[config.mk]
export PLATFORM = asap7
export DESIGN_NAME = shared_unit_arbiter_flat
export DESIGN_NICKNAME = d
export VERILOG_FILES = /design/src/rtl/shared_unit_arbiter_if.sv /design/src/rtl/shared_unit_arbiter.sv /design/src/flat_wrapper.sv
export SDC_FILE = /design/constraint.sdc
export NUM_CORES = 1
export LEC_CHECK = 0
export BUFFER_PORTS_ARGS = -buffer_cell BUFx2_ASAP7_75t_R
export CELL_PAD_IN_SITES_DETAIL_PLACEMENT = 1
export CELL_PAD_IN_SITES_GLOBAL_PLACEMENT = 1
export CORE_AREA = 1.2 1.2 8.4 8.6
export CORNER = TC
export DETAILED_ROUTE_END_ITERATION = 12
export DIE_AREA = 0 0 9.6 9.8
export HOLD_SLACK_MARGIN = 8.0
export PLACE_DENSITY_LB_ADDON = 0.05
export SLEW_MARGIN = 20
export SYNTH_ARGS = -nofsm -noshare
export SYNTH_HDL_FRONTEND = slang
export SYNTH_SLANG_ARGS = --single-unit
[constraint.sdc]
# times in ps, capacitances in fF
create_clock -name clk -period 320 [get_ports clk]
set_clock_uncertainty 20 [all_clocks]
set_input_delay 0 -clock clk [delete_from_list [all_inputs] [get_ports clk]]
set_output_delay 0 -clock clk [all_outputs]
set_load 2 [all_outputs]
[src/rtl/shared_unit_arbiter_if.sv]
// shared_unit_arbiter_if: requester and shared-unit signals; master = requester/unit side, slave = arbiter
interface shared_unit_arbiter_if #(
  parameter int wd   = 4,
  parameter int nreq = 4,
  parameter int idw  = (nreq > 2) ? $clog2(nreq) : 1
);
  logic [nreq-1:0]    req;
  logic [nreq*wd-1:0] din;
  logic [nreq-1:0]    ack;
  logic [wd-1:0]      dout;
  logic [idw-1:0]     grant_id;
  logic               busy;
  logic [wd-1:0]      unit_in;
  logic               unit_vld;
  logic [wd-1:0]      unit_out;
  modport master (output req, din, unit_out, input ack, dout, grant_id, busy, unit_in, unit_vld);
  modport slave  (input req, din, unit_out, output ack, dout, grant_id, busy, unit_in, unit_vld);
endinterface

[src/rtl/shared_unit_arbiter.sv]
// shared_unit_arbiter: round-robin sharing of one lat-cycle pipelined unit among nreq requesters
// ports: clk, rst_n (async active-low); bus.slave carries req/din/ack/dout/grant_id/busy and unit_in/unit_vld/unit_out
module shared_unit_arbiter #(
  parameter int wd   = 4,
  parameter int nreq = 4,
  parameter int lat  = 2
) (
  input logic clk,
  input logic rst_n,
  shared_unit_arbiter_if.slave bus
);
  localparam int idw = (nreq > 2) ? $clog2(nreq) : 1;
  localparam int cw  = (lat > 1) ? $clog2(lat) : 1;
  typedef enum logic [1:0] {IDLE, ISSUE, WAIT, DONE} state_t;
  state_t          state_q, state_d;
  logic [idw-1:0]  ptr_q, ptr_d, grant_q, grant_d, win;
  logic [cw-1:0]   cnt_q, cnt_d;
  logic [wd-1:0]   unit_in_q, unit_in_d, dout_q, dout_d;
  logic [nreq-1:0] ack_q, ack_d;
  logic            vld_q, vld_d, busy_q, busy_d;
  // scan downward so the closest set bit at or above ptr wins last
  always_comb begin
    win = ptr_q;
    for (int k = nreq - 1; k >= 0; k--)
      if (bus.req[(int'(ptr_q) + k) % nreq]) win = idw'((int'(ptr_q) + k) % nreq);
  end
  always_comb begin
    state_d   = state_q;
    ptr_d     = ptr_q;
    grant_d   = grant_q;
    cnt_d     = cnt_q;
    unit_in_d = unit_in_q;
    dout_d    = dout_q;
    ack_d     = '0;
    vld_d     = 1'b0;
    busy_d    = busy_q;
    unique case (state_q)
      IDLE: if (|bus.req) begin
        grant_d   = win;
        unit_in_d = bus.din[win*wd +: wd];
        vld_d     = 1'b1;
        busy_d    = 1'b1;
        state_d   = ISSUE;
      end
      ISSUE: begin
        cnt_d   = cw'(lat - 1);
        state_d = WAIT;
      end
      WAIT: if (cnt_q == '0) begin
        dout_d  = bus.unit_out;
        ack_d   = {{(nreq-1){1'b0}}, 1'b1} << grant_q;
        state_d = DONE;
      end else cnt_d = cnt_q - 1'b1;
      DONE: begin
        ptr_d   = (grant_q == idw'(nreq - 1)) ? '0 : grant_q + 1'b1;
        busy_d  = 1'b0;
        state_d = IDLE;
      end
      default: state_d = IDLE;
    endcase
  end
  always_ff @(posedge clk or negedge rst_n)
    if (!rst_n) begin
      state_q   <= IDLE;
      ptr_q     <= '0;
      grant_q   <= '0;
      cnt_q     <= '0;
      unit_in_q <= '0;
      dout_q    <= '0;
      ack_q     <= '0;
      vld_q     <= 1'b0;
      busy_q    <= 1'b0;
    end else begin
      state_q   <= state_d;
      ptr_q     <= ptr_d;
      grant_q   <= grant_d;
      cnt_q     <= cnt_d;
      unit_in_q <= unit_in_d;
      dout_q    <= dout_d;
      ack_q     <= ack_d;
      vld_q     <= vld_d;
      busy_q    <= busy_d;
    end
  assign bus.ack      = ack_q;
  assign bus.dout     = dout_q;
  assign bus.grant_id = grant_q;
  assign bus.busy     = busy_q;
  assign bus.unit_in  = unit_in_q;
  assign bus.unit_vld = vld_q;
endmodule
[src/flat_wrapper.sv]
// flat-port wrapper written by rule: the top's interface ports become plain ports
module shared_unit_arbiter_flat 
#(
  parameter int wd   = 4,
  parameter int nreq = 4,
  parameter int lat  = 2
)
  (clk, rst_n, bus_req, bus_din, bus_unit_out, bus_ack, bus_dout, bus_grant_id, bus_busy, bus_unit_in, bus_unit_vld);
  shared_unit_arbiter_if #(.wd(wd), .nreq(nreq)) bus_i ();
  input logic clk;
  input logic rst_n;
  input wire logic [$bits(bus_i.req)-1:0] bus_req;
  input wire logic [$bits(bus_i.din)-1:0] bus_din;
  input wire logic [$bits(bus_i.unit_out)-1:0] bus_unit_out;
  output wire logic [$bits(bus_i.ack)-1:0] bus_ack;
  output wire logic [$bits(bus_i.dout)-1:0] bus_dout;
  output wire logic [$bits(bus_i.grant_id)-1:0] bus_grant_id;
  output wire logic [$bits(bus_i.busy)-1:0] bus_busy;
  output wire logic [$bits(bus_i.unit_in)-1:0] bus_unit_in;
  output wire logic [$bits(bus_i.unit_vld)-1:0] bus_unit_vld;
  assign bus_i.req = bus_req;
  assign bus_i.din = bus_din;
  assign bus_i.unit_out = bus_unit_out;
  assign bus_ack = bus_i.ack;
  assign bus_dout = bus_i.dout;
  assign bus_grant_id = bus_i.grant_id;
  assign bus_busy = bus_i.busy;
  assign bus_unit_in = bus_i.unit_in;
  assign bus_unit_vld = bus_i.unit_vld;
  shared_unit_arbiter #(.wd(wd), .nreq(nreq), .lat(lat)) u_core (.clk(clk), .rst_n(rst_n), .bus(bus_i));
endmodule
======== Yosys cells after proc, flatten, opt, wreduce, memory -nomap -nowiden ========
Cells that the tools add are included.
operators by class
  equality and inequality tests ........... 6
  multiply operators ...................... 0
  shifts and indexed selects .............. 2
  muxes and demuxes ....................... 27
  bitwise operators ....................... 4
  $lt $le $gt $ge ......................... 4
  divide/modulo/power cells ............... 0
  $add $sub $neg .......................... 5
  reduce and logical (&&, ||, !) cells .... 11
operators with widths
  cell                                                                    number
  16-bit by 5-bit variable part select with 4-bit output                  1
  2-bit 2-to-1 mux                                                        7
  3-bit by 4-bit < comparator with 1-bit output (second input constant)   3
  1-bit 2-to-1 mux                                                        11
  1-bit binary-select mux with 2-bit select                               4
  4-bit 2-to-1 mux                                                        2
  2-bit case mux with 4 select lines                                      1
  2-bit AND reduction                                                     4
  2-bit equality test (second input constant)                             3
  2-bit OR reduction                                                      3
  2-bit by 1-bit adder with 2-bit output (second input constant)          2
  2-bit adder (second input constant)                                     2
  1-bit case mux with 2 select lines                                      2
  2-bit nonzero test                                                      2
  4-bit OR reduction                                                      1
  1-bit by 2-bit << shifter with 4-bit output (first input constant)      1
  1-bit AND (first input constant)                                        3
  2-bit by 3-bit < comparator with 1-bit output (second input constant)   1
  2-bit by 1-bit equality test with 1-bit output (second input constant)  1
  2-bit logical NOT                                                       1
  2-bit by 1-bit != test with 1-bit output (second input constant)        1
  2-bit != test (second input constant)                                   1
  1-bit NOT                                                               1
  1-bit subtractor (second input constant)                                1
storage, ports and cells
  word-level logic and storage cells ...... 68
  flip-flop bits (word level) ............. 21
  memory bits (writable) .................. 0
  latch bits .............................. 0
  memory bits (read-only) ................. 0
  input port bits ......................... 26
  memories kept ........................... 0
  output and inout bits ................... 16

======== Logic depth before layout (Yosys ltp) ========
Gate-level depths: netlist of run 1.
  depth after elaboration ................. 11
  depth in mapped cells ................... 7
  mapped depth without buffers ............ 5

======== Worst setup path before layout of run 1 ========
No wires, ideal clock.
  path type ............................... flip-flop to flip-flop
  from .................................... register u_core.ptr_q[1]
  to ...................................... register u_core.unit_in_q[3], in the netlist u_core.bus.unit_in[3]
  data arrival time ....................... 255.2 ps
  period minus slack after synthesis ...... 283.7 ps
  setup time .............................. 8.5 ps
  path slack .............................. 36.3 ps
  stages on the path, launching flop included .. 7
  buffers on the path ..................... 1
  required time ........................... 291.5 ps
  cell sequence ........................... DFFASRHQNx1 -> INVx2 -> AO32x1 -> AO221x1 -> BUFx6f -> AO221x1 -> OA211x2
between the ends
  longest elaborated chain between the ends .. 9
  elaborated cells on any way between the ends .. 19
  classes of those cells .................. add/sub (3); shift (1); mux (15)
ends and longest elaborated chain
  item                                                        RTL line                   text
  start, declared                                             shared_unit_arbiter.sv:16  logic [idw-1:0] ptr_q, ptr_d, grant_q, grant_d, win;
  start signal, assigned                                      shared_unit_arbiter.sv:75  ptr_q <= ptr_d;
  2-bit adder                                                 shared_unit_arbiter.sv:25  if (bus.req[(int'(ptr_q) + k) % nreq]) win = idw'((int'(ptr_q) + k) % nreq);
  1-bit binary-select mux with 2-bit select                   shared_unit_arbiter.sv:25
  1-bit 2-to-1 mux (not written as such) (2 in series)        shared_unit_arbiter.sv:25
  2-bit 2-to-1 mux (3 in series)                              shared_unit_arbiter.sv:25
  2-bit 2-to-1 mux (*)                                        shared_unit_arbiter.sv:25
  16-bit by 5-bit variable part select with 4-bit output (*)  shared_unit_arbiter.sv:40  unit_in_d = bus.din[win*wd +: wd];
  end signal, assigned                                        shared_unit_arbiter.sv:78  unit_in_q <= unit_in_d;
  end, declared                                               shared_unit_arbiter.sv:18  logic [wd-1:0] unit_in_q, unit_in_d, dout_q, dout_d;
Every way passes the cells marked *; elsewhere a longest branch is shown, timed or not. The select of a mux whose other input is x is not followed.
A chain may end at the register's enable or synchronous reset.

======== Worst setup path after layout of run 1 ========
  from .................................... register u_core.ptr_q[1]
  to ...................................... register u_core.unit_in_q[0], in the netlist u_core.bus.unit_in[0]
The elaborated chain is that of the path after synthesis.

==> results of run 1 <==
==> how the worst min path moves through the flow <==
| stage | endpoint | slack [ps] | cells after the start |
|---|---|---|---|
| floorplan | u_core.bus.ack[0] | -41 | 0 |
| global placement | u_core.bus.unit_in[0] | -3 | 1 |
| detailed placement | u_core.bus.unit_in[0] | -4 | 1 |
| CTS | u_core.bus.unit_in[3] | 9 | 5 |
| global route | u_core.bus.unit_in[3] | 12 | 5 |
| finish | u_core.bus.unit_in[3] | 16 | 5 |
==> worst reg2reg max path: cells and delay by family (launching register included) <==
family / cells / stage delay (ps)
DFF: 1 / 86
and+or+nand+nor: 2 / 73
buffers and inverters: 2 / 38
AOI/OAI and AO/OA: 3 / 96
==> layout make-up <==
type | count | area [µm²] | share of cell area (%)
inverters | 23 | 1.02 | 3.85
multi-input cells | 70 | 7.83 | 29.5
well taps | 52 | 1.52 | 5.72
tie cells | 21 | 0.919 | 3.47
repair buffers | 95 | 6.97 | 26.3
clock buffers | 4 | 0.292 | 1.10
flip-flops and latches | 21 | 7.96 | 30.0
==> kinds of logic after synthesis <==
family          after synthesis  share of synthesized area, %
compound gates               40                          28.4
buf+inv                      28                          8.90
simple gates                 27                          14.0
flops                        21                          45.8
xor+xnor                      2                          1.85
fa+ha+maj                     1                         0.756
other cells                   1                         0.252
==> power groups by stage <==
stage | clock network [mW] | registers, mW | logic (mW)
2_1_floorplan | 0 | 0.151 | 0.192
3_3_place_gp | 0 | 0.158 | 0.231
3_5_place_dp | 0 | 0.159 | 0.234
4_1_cts | 0.0364 | 0.156 | 0.272
5_1_grt | 0.0386 | 0.159 | 0.290
6_report | 0.0348 | 0.156 | 0.275
==> flip-flops by register name, indices dropped and copies added, names as in the netlist <==
signal               flops
u_core.bus.unit_vld      1
u_core.ptr_q             2
u_core.bus.busy          1
u_core.bus.dout          4
u_core.state_q           2
u_core.bus.ack           4
u_core.bus.unit_in       4
u_core.cnt_q             1
u_core.bus.grant_id      2
==> metal layers <==
| metal | wire length, µm | up-vias |
|---|---|---|
| M1 | - | 612 |
| M2 | 137 | 800 |
| M3 | 217 | 55 |
| M4 | 29 | 27 |
| M5 | 27 | 0 |
| M6 | 0 | 0 |
| M7 | 0 | - |
==> per-stage QoR <==
step           util, %  total power, mW  hold slack [ps]  area (µm²)
2_1_floorplan        -            0.343            -41.2        18.2
3_3_place_gp      44.8            0.388            -2.98        22.4
3_5_place_dp      44.8            0.392            -3.52        22.4
4_1_cts           52.6            0.465             8.58        26.3
5_1_grt           53.0            0.488             12.2        26.5
6_report          53.0            0.466             15.7        26.5
==> layout by cell type (no fill, tap or decap), types with 6 or more instances in the layout <==
master       count
AND3x1           6
AO21x1          10
AO221x2          7
BUFx2           96
DFFASRHQNx1     21
INVx1           22
NOR2x1          10
OA21x2          11
TIEHIx1         21
==> repair_timing <==
item,4_1_cts,5_1_grt
setup buffers,0,1
endpoints found under the setup margin,0,2
resized for setup,0,1
hold buffers,50,1
endpoints found under the hold margin,30,1
==> reports/summary.log, run 1 <==
qor: synthesis.netlist_instances 120
qor: critical_path.worst-path-max-fanout 6
qor: synthesis.ys_top_cells_by_count 22 x INVx1, 21 x DFFASRHQNx1, 11 x OA21x2
qor: grt.globalRoutem2Util 10.6%
qor: synthesis.synth_top_area_share 45.8%
qor: power.max-vdd-ir-drop 3310 µV
qor: clock_network.clock_latency 46 ps
qor: critical_path.worstSetupEndpoint u_core.bus.unit_in[0]
qor: timing.rsz0062_at_grt no
qor: power.power_leakage 17.3 nW
qor: grt.global_route.peak_usage_layer M3
qor: critical_path.worstPathCellList OR3x1 -> OA211x2 -> OR2x4 -> AO221x2 -> BUFx2 -> AO31x2 -> BUFx2
qor: detailed_routing.drt.antenna.violating_nets 0
qor: synthesis.synth_ff_type DFFASRHQNx1
qor: timing.final_critical_delay_including_setup_and_external_delays 315 ps
qor: die.floorplan.core_area 50.0 µm²
qor: critical_path.crit_required 344 ps
qor: detailed_routing.drt-initial-drc-count 15
qor: power.power_density 17,600 nW/µm²
qor: placed_design.buffer_ports.inserted 41
qor: placed_design.dpl.cell_count 230
qor: clock_network.clock-sinks 21
qor: power.clock_power_share 7.5%
qor: die.die_height 9.80 µm
qor: timing.relSlewSlack 67.9%
qor: outcome.status finished, final reports clean
qor: power.internal_power 0.290 mW
qor: critical_path.cp-startpoint u_core.ptr_q[1]
qor: detailed_routing.drt_drc_violations_left 0
qor: grt.grt_overflow 0
qor: min_path.hold_path.startpoint bus_din[7]
qor: critical_path.worst-setup-path-type flop to flop
qor: grt.m4_usage 2.22%
qor: critical_path.regToRegSetupSlack 5 ps
qor: detailed_routing.drtPass1Iterations 3
qor: timing.worstMarginPinSlew 103 ps
qor: synthesis.postSynthAreaPerCell 0.145 µm²
qor: die.die_area 94.1 µm²
qor: timing.clock.fmax 3.17 GHz
qor: synthesis.ys_seq_elements 21
qor: timing.final_setup_violation_count 0
qor: die.num_io_pins 42
qor: critical_path.critPathMostFrequentCell BUFx2
qor: min_path.hold_path.class input pin to flop
qor: die.floorplan.initialDensity 34.7%
qor: synthesis.synth.yosys.seq_area_share 45.8%
qor: clock_network.maximum_level_of_the_cts_h_tree 1
qor: timing.final_hold_viol_count 0
qor: synthesis.yosys.cell_count.top_type INVx1
qor: critical_path.setup.worst_path.end_class flop
qor: clock_network.cts_made_buffers 3
qor: final_layout.final_cells 286
qor: die.num_rows 26
qor: power.power_switching_share 37.9%
qor: final_layout.layout-drive-gt1-share 56.4%
qor: synthesis.post-synth-top-area-cell DFFASRHQNx1
qor: critical_path.crit_path_top_delay_cell DFFASRHQNx1
qor: final_layout.num_antenna_cells 0
qor: synthesis.syn-cell-area 17.4 µm²
qor: timing.fin_tns_setup 0 ps
qor: grt.wire_length_of_the_first_global_routing_pass 689 µm
qor: detailed_routing.avg_wl_per_cell 1.44 µm
qor: power.pwr-share-comb 59.1%
qor: synthesis.ys.warnings.count 1
qor: final_layout.design.final.nets 261
qor: power.pwr-share-seq 33.4%
qor: grt.grt_use_total 5.70%
qor: synthesis.yosys-top-cells-area DFFASRHQNx1 46%, OA21x2 6.5%, AO221x2 5.5%
qor: critical_path.regToRegEndpoint u_core.bus.unit_in[0]
qor: detailed_routing.num_vias 1,494
qor: synthesis.async_flop_share 100%
qor: synthesis.synth.lib_cells_used.distinct 28
qor: critical_path.r2r-start u_core.ptr_q[1]
qor: clock_network.cts-root-buf BUFx2
qor: critical_path.cp_data_arrival_time 339 ps
qor: critical_path.cp.buffers_inverters 2
qor: placed_design.place_worst_setup_slack 39.0 ps
qor: critical_path.timing.critical_path.max_delay_family compound AO/OA/AOI/OAI gates
qor: power.power.net_switching 0.176 mW
qor: critical_path.timing.critical_path.slowest_cell_delay 86 ps
qor: timing.timing.final.crit_share 98.5%
qor: clock_network.clock_tree_from_tritoncts built
qor: critical_path.rr_worst_depth 7
qor: clock_network.clock_tree.buffer_depth 2
qor: final_layout.fillerInstances 404
qor: grt.largest_net_degree_at_the_start_of_global_routing 22
qor: die.die_x 9.60 µm
qor: final_layout.synthToLayoutAreaGrowth 52.6%
qor: job.cap_violations 0
qor: placed_design.place_congestion 0.482
qor: timing.setup_ws 4.85 ps
qor: grt.first_global_vias 1,541
qor: clock_network.clk_transition_reported_paths 34 ps
qor: grt.m3_track_demand_over_resource 12.4%
qor: detailed_routing.viasPerCell 5.22
qor: placed_design.dpl.hpwl 303 µm
qor: critical_path.stages_on_the_worst_setup_path 7
qor: timing.timing.final.max_slew_violations 0
qor: critical_path.cp-start-kind flop
qor: detailed_routing.routed_wl 411 µm
Note: power is estimated with default switching activity, not from simulation.
==> inputs of run 2 (changes only) <==
--- a/config.mk
+++ b/config.mk
@@ -5,13 +5,14 @@
 export SDC_FILE = /design/constraint.sdc
 export NUM_CORES = 1
 export LEC_CHECK = 0
+export ABC_AREA = 1
 export BUFFER_PORTS_ARGS = -buffer_cell BUFx2_ASAP7_75t_R
 export CELL_PAD_IN_SITES_DETAIL_PLACEMENT = 1
 export CELL_PAD_IN_SITES_GLOBAL_PLACEMENT = 1
-export CORE_AREA = 1.2 1.2 8.4 8.6
+export CORE_AREA = 1.2 1.2 9.2 9.4
 export CORNER = TC
 export DETAILED_ROUTE_END_ITERATION = 12
-export DIE_AREA = 0 0 9.6 9.8
+export DIE_AREA = 0 0 10.4 10.6
 export HOLD_SLACK_MARGIN = 8.0
 export PLACE_DENSITY_LB_ADDON = 0.05
 export SLEW_MARGIN = 20
==> run 2 against run 1 <==
Compared with the run above: synthesized cell count up 41%; sequential cell count unchanged; wire length is 43% higher; cell count increased by 35%; sequential share of layout area shrank 6.7 points; first-iteration DRC count grew 40%; the flow now finishes with violations (setup timing); setup slack got worse by 35 ps; global-route usage rose by 1.2 points; core utilization rose by 1.8 points.
==> reports/summary.log, run 2 <==
qor: outcome.status finished, violations left
qor: power.power_leakage 24.0 nW [+39%]
qor: clock_network.clock_tree_from_tritoncts built
qor: detailed_routing.drt.antenna.violating_nets 0 [unchanged]
qor: synthesis.synth.lib_cells_used.distinct 22 [-21%]
qor: clock_network.clock_latency 47 ps [about the same]
qor: clock_network.clk_transition_reported_paths 36 ps [about the same]
qor: power.post-layout-total-power 0.724 mW [+55%]
qor: critical_path.critPathMostFrequentCell AOI21x1
qor: grt.first_global_vias 2,091 [+36%]
qor: timing.setup_ws -30.5 ps [-35.3 ps]
qor: synthesis.postSynthAreaPerCell 0.126 µm² [-13%]
qor: detailed_routing.avg_wl_per_cell 1.52 µm [+5.9%]
qor: detailed_routing.num_vias 1,967 [+32%]
qor: synthesis.yosys.cell_count.top_type INVx1
qor: grt.wire_length_of_the_first_global_routing_pass 992 µm [+44%]
qor: critical_path.cp-start-kind flop
qor: placed_design.dpl.hpwl 395 µm [+30%]
qor: critical_path.timing.critical_path.slowest_cell_delay 72 ps [-13 ps]
qor: die.die_area 110 µm² [+17%]
qor: synthesis.ys_seq_elements 21 [unchanged]
qor: final_layout.most_common_library_cell_in_the_layout_ignoring_fill_and_taps BUFx2
qor: placed_design.place_congestion 0.496 [+2.9%]
qor: critical_path.cp_data_arrival_time 360 ps [+20 ps]
qor: final_layout.num_antenna_cells 0 [unchanged]
qor: clock_network.clock-sinks 21 [unchanged]
qor: detailed_routing.viasPerCell 5.11 [-2.2%]
qor: min_path.hold_path.class input pin to flop
qor: grt.grt_overflow 0 [unchanged]
qor: die.die_height 10.6 µm [+8.2%]
qor: timing.final_critical_delay_including_setup_and_external_delays 350 ps [+35.3 ps]
qor: synthesis.ys.warnings.count 1 [unchanged]
qor: timing.final_setup_violation_count 5 [+5]
qor: detailed_routing.drt_drc_violations_left 0 [unchanged]
qor: timing.timing.final.crit_share 110% [+11 points]
qor: power.power_density 21,300 nW/µm² [+21%]
qor: synthesis.synth_ff_type DFFASRHQNx1
qor: placed_design.buffer_ports.inserted 41 [unchanged]
qor: final_layout.design.final.nets 354 [+36%]
qor: synthesis.post-synth-top-area-cell DFFASRHQNx1
qor: timing.timing.final.max_slew_violations 0 [unchanged]
qor: critical_path.crit_required 329 ps [-15 ps]
qor: grt.largest_net_degree_at_the_start_of_global_routing 22 [unchanged]
qor: critical_path.worst-setup-path-type flop to flop
qor: clock_network.clock_tree.buffer_depth 2 [unchanged]
qor: timing.rsz0062_at_grt yes
qor: critical_path.setup.worst_path.end_class flop
qor: detailed_routing.drt-initial-drc-count 21 [+6]
qor: die.floorplan.initialDensity 34.4% [-0.34 points]
qor: grt.m4_usage 1.12% [-1.1 points]
qor: final_layout.layout-drive-gt1-share 48.0% [-8.4 points]
qor: timing.relSlewSlack 67.1% [-0.86 points]
qor: die.num_rows 29 [+12%]
qor: final_layout.synthToLayoutAreaGrowth 59.5%
qor: synthesis.netlist_instances 169 [+41%]
qor: critical_path.worst-path-max-fanout 7 [+1]
qor: grt.globalRoutem2Util 13.6% [+3.0 points]
qor: final_layout.fillerInstances 521 [+29%]
qor: timing.worstMarginPinSlew 105 ps [+2.74 ps]
qor: clock_network.maximum_level_of_the_cts_h_tree 1 [unchanged]
qor: clock_network.cts-root-buf BUFx2
qor: clock_network.cts_made_buffers 3 [unchanged]
qor: detailed_routing.routed_wl 586 µm [+43%]
qor: synthesis.yosys-top-cells-area DFFASRHQNx1 37%, AOI21x1 10%, NOR2x1 9.0%
qor: placed_design.place_worst_setup_slack -21.8 ps [-60.9 ps]
qor: grt.m3_track_demand_over_resource 15.7% [+3.3 points]
qor: synthesis.ys_top_cells_by_count 36 x INVx1, 22 x NOR2x1, 21 x DFFASRHQNx1
qor: outcome.violations setup timing
qor: critical_path.worstPathCellList BUFx6f -> XOR2x2 -> INVx2 -> NAND2x2 -> NAND2x1 -> NOR2x1 -> OAI21x1 -> BUFx6f -> NAND2x2 -> AOI21x1 -> AOI21x1 -> AOI21x1
qor: power.max-vdd-ir-drop 4340 µV [+31%]
qor: synthesis.async_flop_share 100% [unchanged]
qor: detailed_routing.drtPass1Iterations 2 [-1]
qor: critical_path.crit_path_top_delay_cell DFFASRHQNx1
qor: job.cap_violations 0 [unchanged]
qor: final_layout.most-common-layout-cells 116 x BUFx2, 36 x INVx1, 23 x BUFx3
qor: die.num_io_pins 42 [unchanged]
qor: synthesis.synth.yosys.seq_area_share 37.3% [-8.6 points]
qor: timing.final_hold_viol_count 0 [unchanged]
qor: grt.global_route.peak_usage_layer M3
qor: synthesis.synth_top_area_share 37.3% [-8.6 points]
qor: die.floorplan.core_area 62.2 µm² [+24%]
qor: die.die_x 10.4 µm [+8.3%]
qor: grt.grt_use_total 6.91% [+1.2 points]
qor: timing.clock.fmax 2.85 GHz [-10%]
qor: synthesis.syn-cell-area 21.4 µm² [+23%]
==> run 2: cell count changes after synthesis, moves of 10 or more <==
| cell | before | now |
|---|---|---|
| NAND2x1 | 3 | 13 |
| AOI21x1 | 2 | 19 |
| OAI21x1 | 1 | 16 |
| OA21x2 | 11 | 0 |
| INVx1 | 22 | 36 |
| NOR2x1 | 10 | 22 |
==> run 2: power by group <==
part | internal, mW | leakage, nW | switching, mW
Combinational | 0.246 | 20.2 | 0.290
Clock | 0.0128 | 0.273 | 0.0233
Sequential | 0.125 | 3.56 | 0.0266
Total | 0.384 | 24.0 | 0.340
==> run 2: metrics by stage <==
stage	instances	setup TNS [ps]	util [%]	hold WS [ps]	cell area (µm²)
detailed placement	303	-84.8	44.9	-2.45	27.9
global placement	303	-46.2	44.9	-2.87	27.9
global route	385	-193	54.8	11.3	34.1
finish	385	-131	54.8	14.3	34.1
floorplan	189	-108	-	-41.2	22.2
CTS	383	-95.7	54.5	11.7	33.9
==> run 2: kinds of logic after synthesis <==
| logic type | synth area share (%) |
|---|---|
| AO/OA/AOI/OAI | 24.3 |
| other | 0.205 |
| AND/OR/NAND/NOR | 24.2 |
| buffers and inverters | 12.5 |
| XOR/XNOR | 1.50 |
| flip-flops | 37.3 |
==> run 2: timing repair <==
| action | 4_1_cts | 5_1_grt |
|---|---|---|
| setup buffers | 4 | 2 |
| pin swaps | 6 | 8 |
| hold buffers | 71 | 0 |
| hold endpoints to repair | 30 | 0 |
| resized for setup | 0 | 2 |
| endpoints found under the setup margin | 5 | 6 |
| cloned | 1 | 1 |
==> run 2: area by class of cell <==
type	count	area (µm²)	share of cell area [%]
clock buffer	4	0.292	0.856
inverter	39	1.75	5.14
multi-input combinational	103	10.7	31.4
sequential	21	7.96	23.4
tap	58	1.69	4.97
tie	21	0.919	2.70
timing repair buffer	139	10.8	31.6
==> run 2: worst paths after layout <==
path	from	to	slack, ps	cells after the start
min in group asynchronous	rst_n	u_core.bus.dout[0]	19	6
max in group asynchronous	rst_n	u_core.bus.grant_id[0]	230	6
min	bus_unit_out[2]	u_core.bus.dout[2]	14	6
max reg2reg	u_core.ptr_q[0]	u_core.bus.unit_in[2]	-30	12
max	u_core.ptr_q[0]	u_core.bus.unit_in[2]	-30	12
min reg2reg	u_core.bus.busy	u_core.bus.busy	37	1
==> run 2: per-layer routing <==
| metal | part of all wire, % | wire [µm] |
|---|---|---|
| M3 | 54 | 314 |
| M4 | 4.6 | 27 |
| M5 | 5.6 | 33 |
| M6 | 0 | 0 |
| M2 | 36 | 210 |
| M7 | 0 | 0 |
==> run 2: worst max-delay path, delay by kind of cell (launching register included) <==
| family | cells | cell delay [ps] |
|---|---|---|
| buffers and inverters | 3 | 70 |
| flip-flops | 1 | 72 |
| XOR/XNOR | 1 | 35 |
| AND/OR/NAND/NOR | 4 | 55 |
| AO/OA/AOI/OAI | 4 | 76 |
==> inputs of run 3 (changes only) <==
--- a/config.mk
+++ b/config.mk
@@ -15,7 +15,7 @@
 export DIE_AREA = 0 0 10.4 10.6
 export HOLD_SLACK_MARGIN = 8.0
 export PLACE_DENSITY_LB_ADDON = 0.05
-export SLEW_MARGIN = 20
+export REMOVE_ABC_BUFFERS = 1
 export SYNTH_ARGS = -nofsm -noshare
 export SYNTH_HDL_FRONTEND = slang
 export SYNTH_SLANG_ARGS = --single-unit
==> constraint.sdc (replaced) <==
# times in ps, capacitances in fF
create_clock -name clk -period 290 [get_ports clk]
set_clock_uncertainty 20 [all_clocks]
set_input_delay 0 -clock clk [delete_from_list [all_inputs] [get_ports clk]]
set_output_delay 0 -clock clk [all_outputs]
set_load 2 [all_outputs]
==> run 3 against run 2 <==
Compared with the run above: the run still ends with setup timing unresolved; global-route usage down 0.15 points; count of clock-buffer cells in the layout unchanged; non-clock buffer count up 3; power up 13%; first-iteration DRC count down 57%; die area unchanged; setup slack worse by 12 ps; largest power group unchanged.
==> reports/summary.log, run 3 (synthesis results as in run 2) <==
qor: die.floorplan.initialDensity 34.4% [unchanged]
qor: detailed_routing.drt.antenna.violating_nets 0 [unchanged]
qor: placed_design.buffer_ports.inserted 41 [unchanged]
qor: power.power_leakage 24.7 nW [+2.6%]
qor: power.max-vdd-ir-drop 4710 µV [+8.4%]
qor: detailed_routing.num_vias 1,954 [-0.66%]
qor: clock_network.cts_resized 0 [unchanged]
qor: timing.worstMarginPinSlew 106 ps [+0.955 ps]
qor: critical_path.regToRegEndpoint u_core.bus.unit_in[0]
qor: outcome.violations setup timing
qor: critical_path.regToRegSetupSlack -42 ps [-12 ps]
qor: clock_network.cts_made_buffers 3 [unchanged]
qor: detailed_routing.avg_wl_per_cell 1.47 µm [-3.7%]
qor: placed_design.place_worst_setup_slack -44.8 ps [-23.0 ps]
qor: clock_network.cts-root-buf BUFx2
qor: timing.final_critical_delay_including_setup_and_external_delays 332 ps [-18.2 ps]
qor: final_layout.fillerInstances 533 [+2.3%]
qor: timing.timing.final.max_slew_violations 0 [unchanged]
qor: min_path.hold-path-cell-count 8 [+2]
qor: power.power_density 23,800 nW/µm² [+12%]
qor: detailed_routing.drt_drc_violations_left 0 [unchanged]
qor: clock_network.clock-sinks 21 [unchanged]
qor: detailed_routing.drtPass1Iterations 3 [+1]
qor: timing.relSlewSlack 66.8% [-0.30 points]
qor: die.die_height 10.6 µm [unchanged]
qor: critical_path.cp-start-kind flop
qor: placed_design.place_congestion 0.493 [-0.52%]
qor: grt.global_route.peak_usage_layer M3
qor: min_path.hold_path.class input pin to flop
qor: outcome.status finished, violations left
qor: timing.clock.fmax 3.01 GHz [+5.5%]
qor: critical_path.worst-setup-path-type flop to flop
qor: clock_network.maximum_level_of_the_cts_h_tree 1 [unchanged]
qor: detailed_routing.routed_wl 569 µm [-2.9%]
qor: grt.grt_overflow 0 [unchanged]
qor: critical_path.crit_required 302 ps [-28 ps]
qor: grt.wire_length_of_the_first_global_routing_pass 972 µm [-2.0%]
qor: final_layout.most_common_library_cell_in_the_layout_ignoring_fill_and_taps BUFx2
qor: placed_design.place_area 28.3 µm² [+1.3%]
qor: final_layout.num_antenna_cells 0 [unchanged]
qor: die.floorplan.core_area 62.2 µm² [unchanged]
qor: timing.setup_ws -42.3 ps [-11.8 ps]
qor: critical_path.worst-path-max-fanout 12 [+5]
qor: timing.rsz0062_at_grt yes
qor: grt.first_global_vias 2,118 [+1.3%]
qor: min_path.hold_path.startpoint bus_din[15]
qor: grt.m3_track_demand_over_resource 15.2% [-0.54 points]
qor: die.die_area 110 µm² [unchanged]
qor: critical_path.r2r-start u_core.ptr_q[0]
qor: clock_network.clock_tree_from_tritoncts built
qor: grt.globalRoutem2Util 13.7% [+0.13 points]
qor: clock_network.clock_latency 48 ps [about the same]
qor: detailed_routing.viasPerCell 5.04 [-1.4%]
qor: grt.grt_use_total 6.76% [-0.15 points]
qor: die.num_rows 29 [unchanged]
qor: final_layout.design.final.nets 357 [+0.85%]
qor: critical_path.setup.worst_path.end_class flop
qor: grt.m4_usage 1.44% [+0.32 points]
qor: clock_network.clk_transition_reported_paths 38 ps [+3 ps]
qor: critical_path.cp_data_arrival_time 344 ps [-16 ps]
qor: placed_design.dpl.hpwl 391 µm [-0.94%]
qor: final_layout.most-common-layout-cells 115 x BUFx2, 36 x INVx1, 26 x BUFx3
qor: final_layout.layout-drive-gt1-share 48.5% [+0.47 points]
qor: timing.final_hold_viol_count 0 [unchanged]
qor: detailed_routing.drt-initial-drc-count 9 [-57%]
qor: critical_path.rr_worst_depth 11 [-1]
qor: min_path.hold_path_end u_core.bus.unit_in[3]
qor: job.cap_violations 0 [unchanged]
qor: clock_network.clock_tree.buffer_depth 2 [unchanged]
qor: die.num_io_pins 42 [unchanged]
qor: timing.fin_tns_setup -208 ps [-77.1 ps]
qor: grt.largest_net_degree_at_the_start_of_global_routing 22 [unchanged]
qor: final_layout.design_area 34.5 µm² [+1.2%]
qor: final_layout.synthToLayoutAreaGrowth 61.3%
qor: timing.timing.final.crit_share 115% [+5.1 points]
qor: die.die_x 10.4 µm [unchanged]
qor: timing.final_setup_violation_count 6 [+1]
==> run 3: stage by stage <==
step / utilization [%] / hold slack [ps] / instances / total power, mW
floorplan: - / -41.2 / 184 / 0.547
global placement: 45.5 / -2.57 / 307 / 0.705
detailed placement: 45.5 / -2.42 / 307 / 0.714
CTS: 55.3 / 9.38 / 387 / 0.821
global route: 55.4 / 13.1 / 388 / 0.858
finish: 55.4 / 12.7 / 388 / 0.820
==> run 3: worst max-delay path: stages (launching register included) <==
cell	delay, ps
DFFASRHQNx1	66
BUFx6f	29
XOR2x2	36
INVx2	16
NAND2x2	11
NAND2x1	15
NOR2x1	14
OAI21x1	27
BUFx6f	29
AND3x1	27
OAI21x1	12
AOI21x1	12
==> run 3: what timing repair did <==
action                                  4_1_cts  5_1_grt
pin swaps                                     4        0
hold buffers                                 71        0
endpoints found under the setup margin        6        6
hold endpoints to repair                     30        0
setup buffers                                 5        1
==> run 3: report_power, final <==
part,internal [mW],switching (mW)
registers,0.138,0.0280
logic,0.282,0.320
clock network,0.0251,0.0267
==> run 3: layout make-up <==
type	instances	area [µm²]	area share, %
clock buffer	4	0.423	1.23
inverter	39	1.75	5.08
multi-input combinational	103	10.7	31.0
sequential	21	7.96	23.1
tap	58	1.69	4.91
tie	21	0.919	2.67
timing repair buffer	142	11.0	32.0
==> run 3: worst max-delay path by stage <==
stage / from / endpoint / slack (ps)
after floorplan: u_core.ptr_q[0] / u_core.bus.unit_in[0] / -105
after global placement: u_core.ptr_q[1] / u_core.bus.unit_in[1] / -45
after detailed placement: u_core.ptr_q[1] / u_core.bus.unit_in[3] / -45
after CTS: u_core.ptr_q[1] / u_core.bus.unit_in[3] / -41
after global routing: u_core.ptr_q[0] / u_core.bus.unit_in[1] / -54
final: u_core.ptr_q[0] / u_core.bus.unit_in[0] / -42
==> run 3: per-layer routing <==
metal	wire [µm]	vias up
M7	0	-
M6	0	0
M5	19	0
M4	34	18
M3	304	80
M2	211	1035
M1	-	821
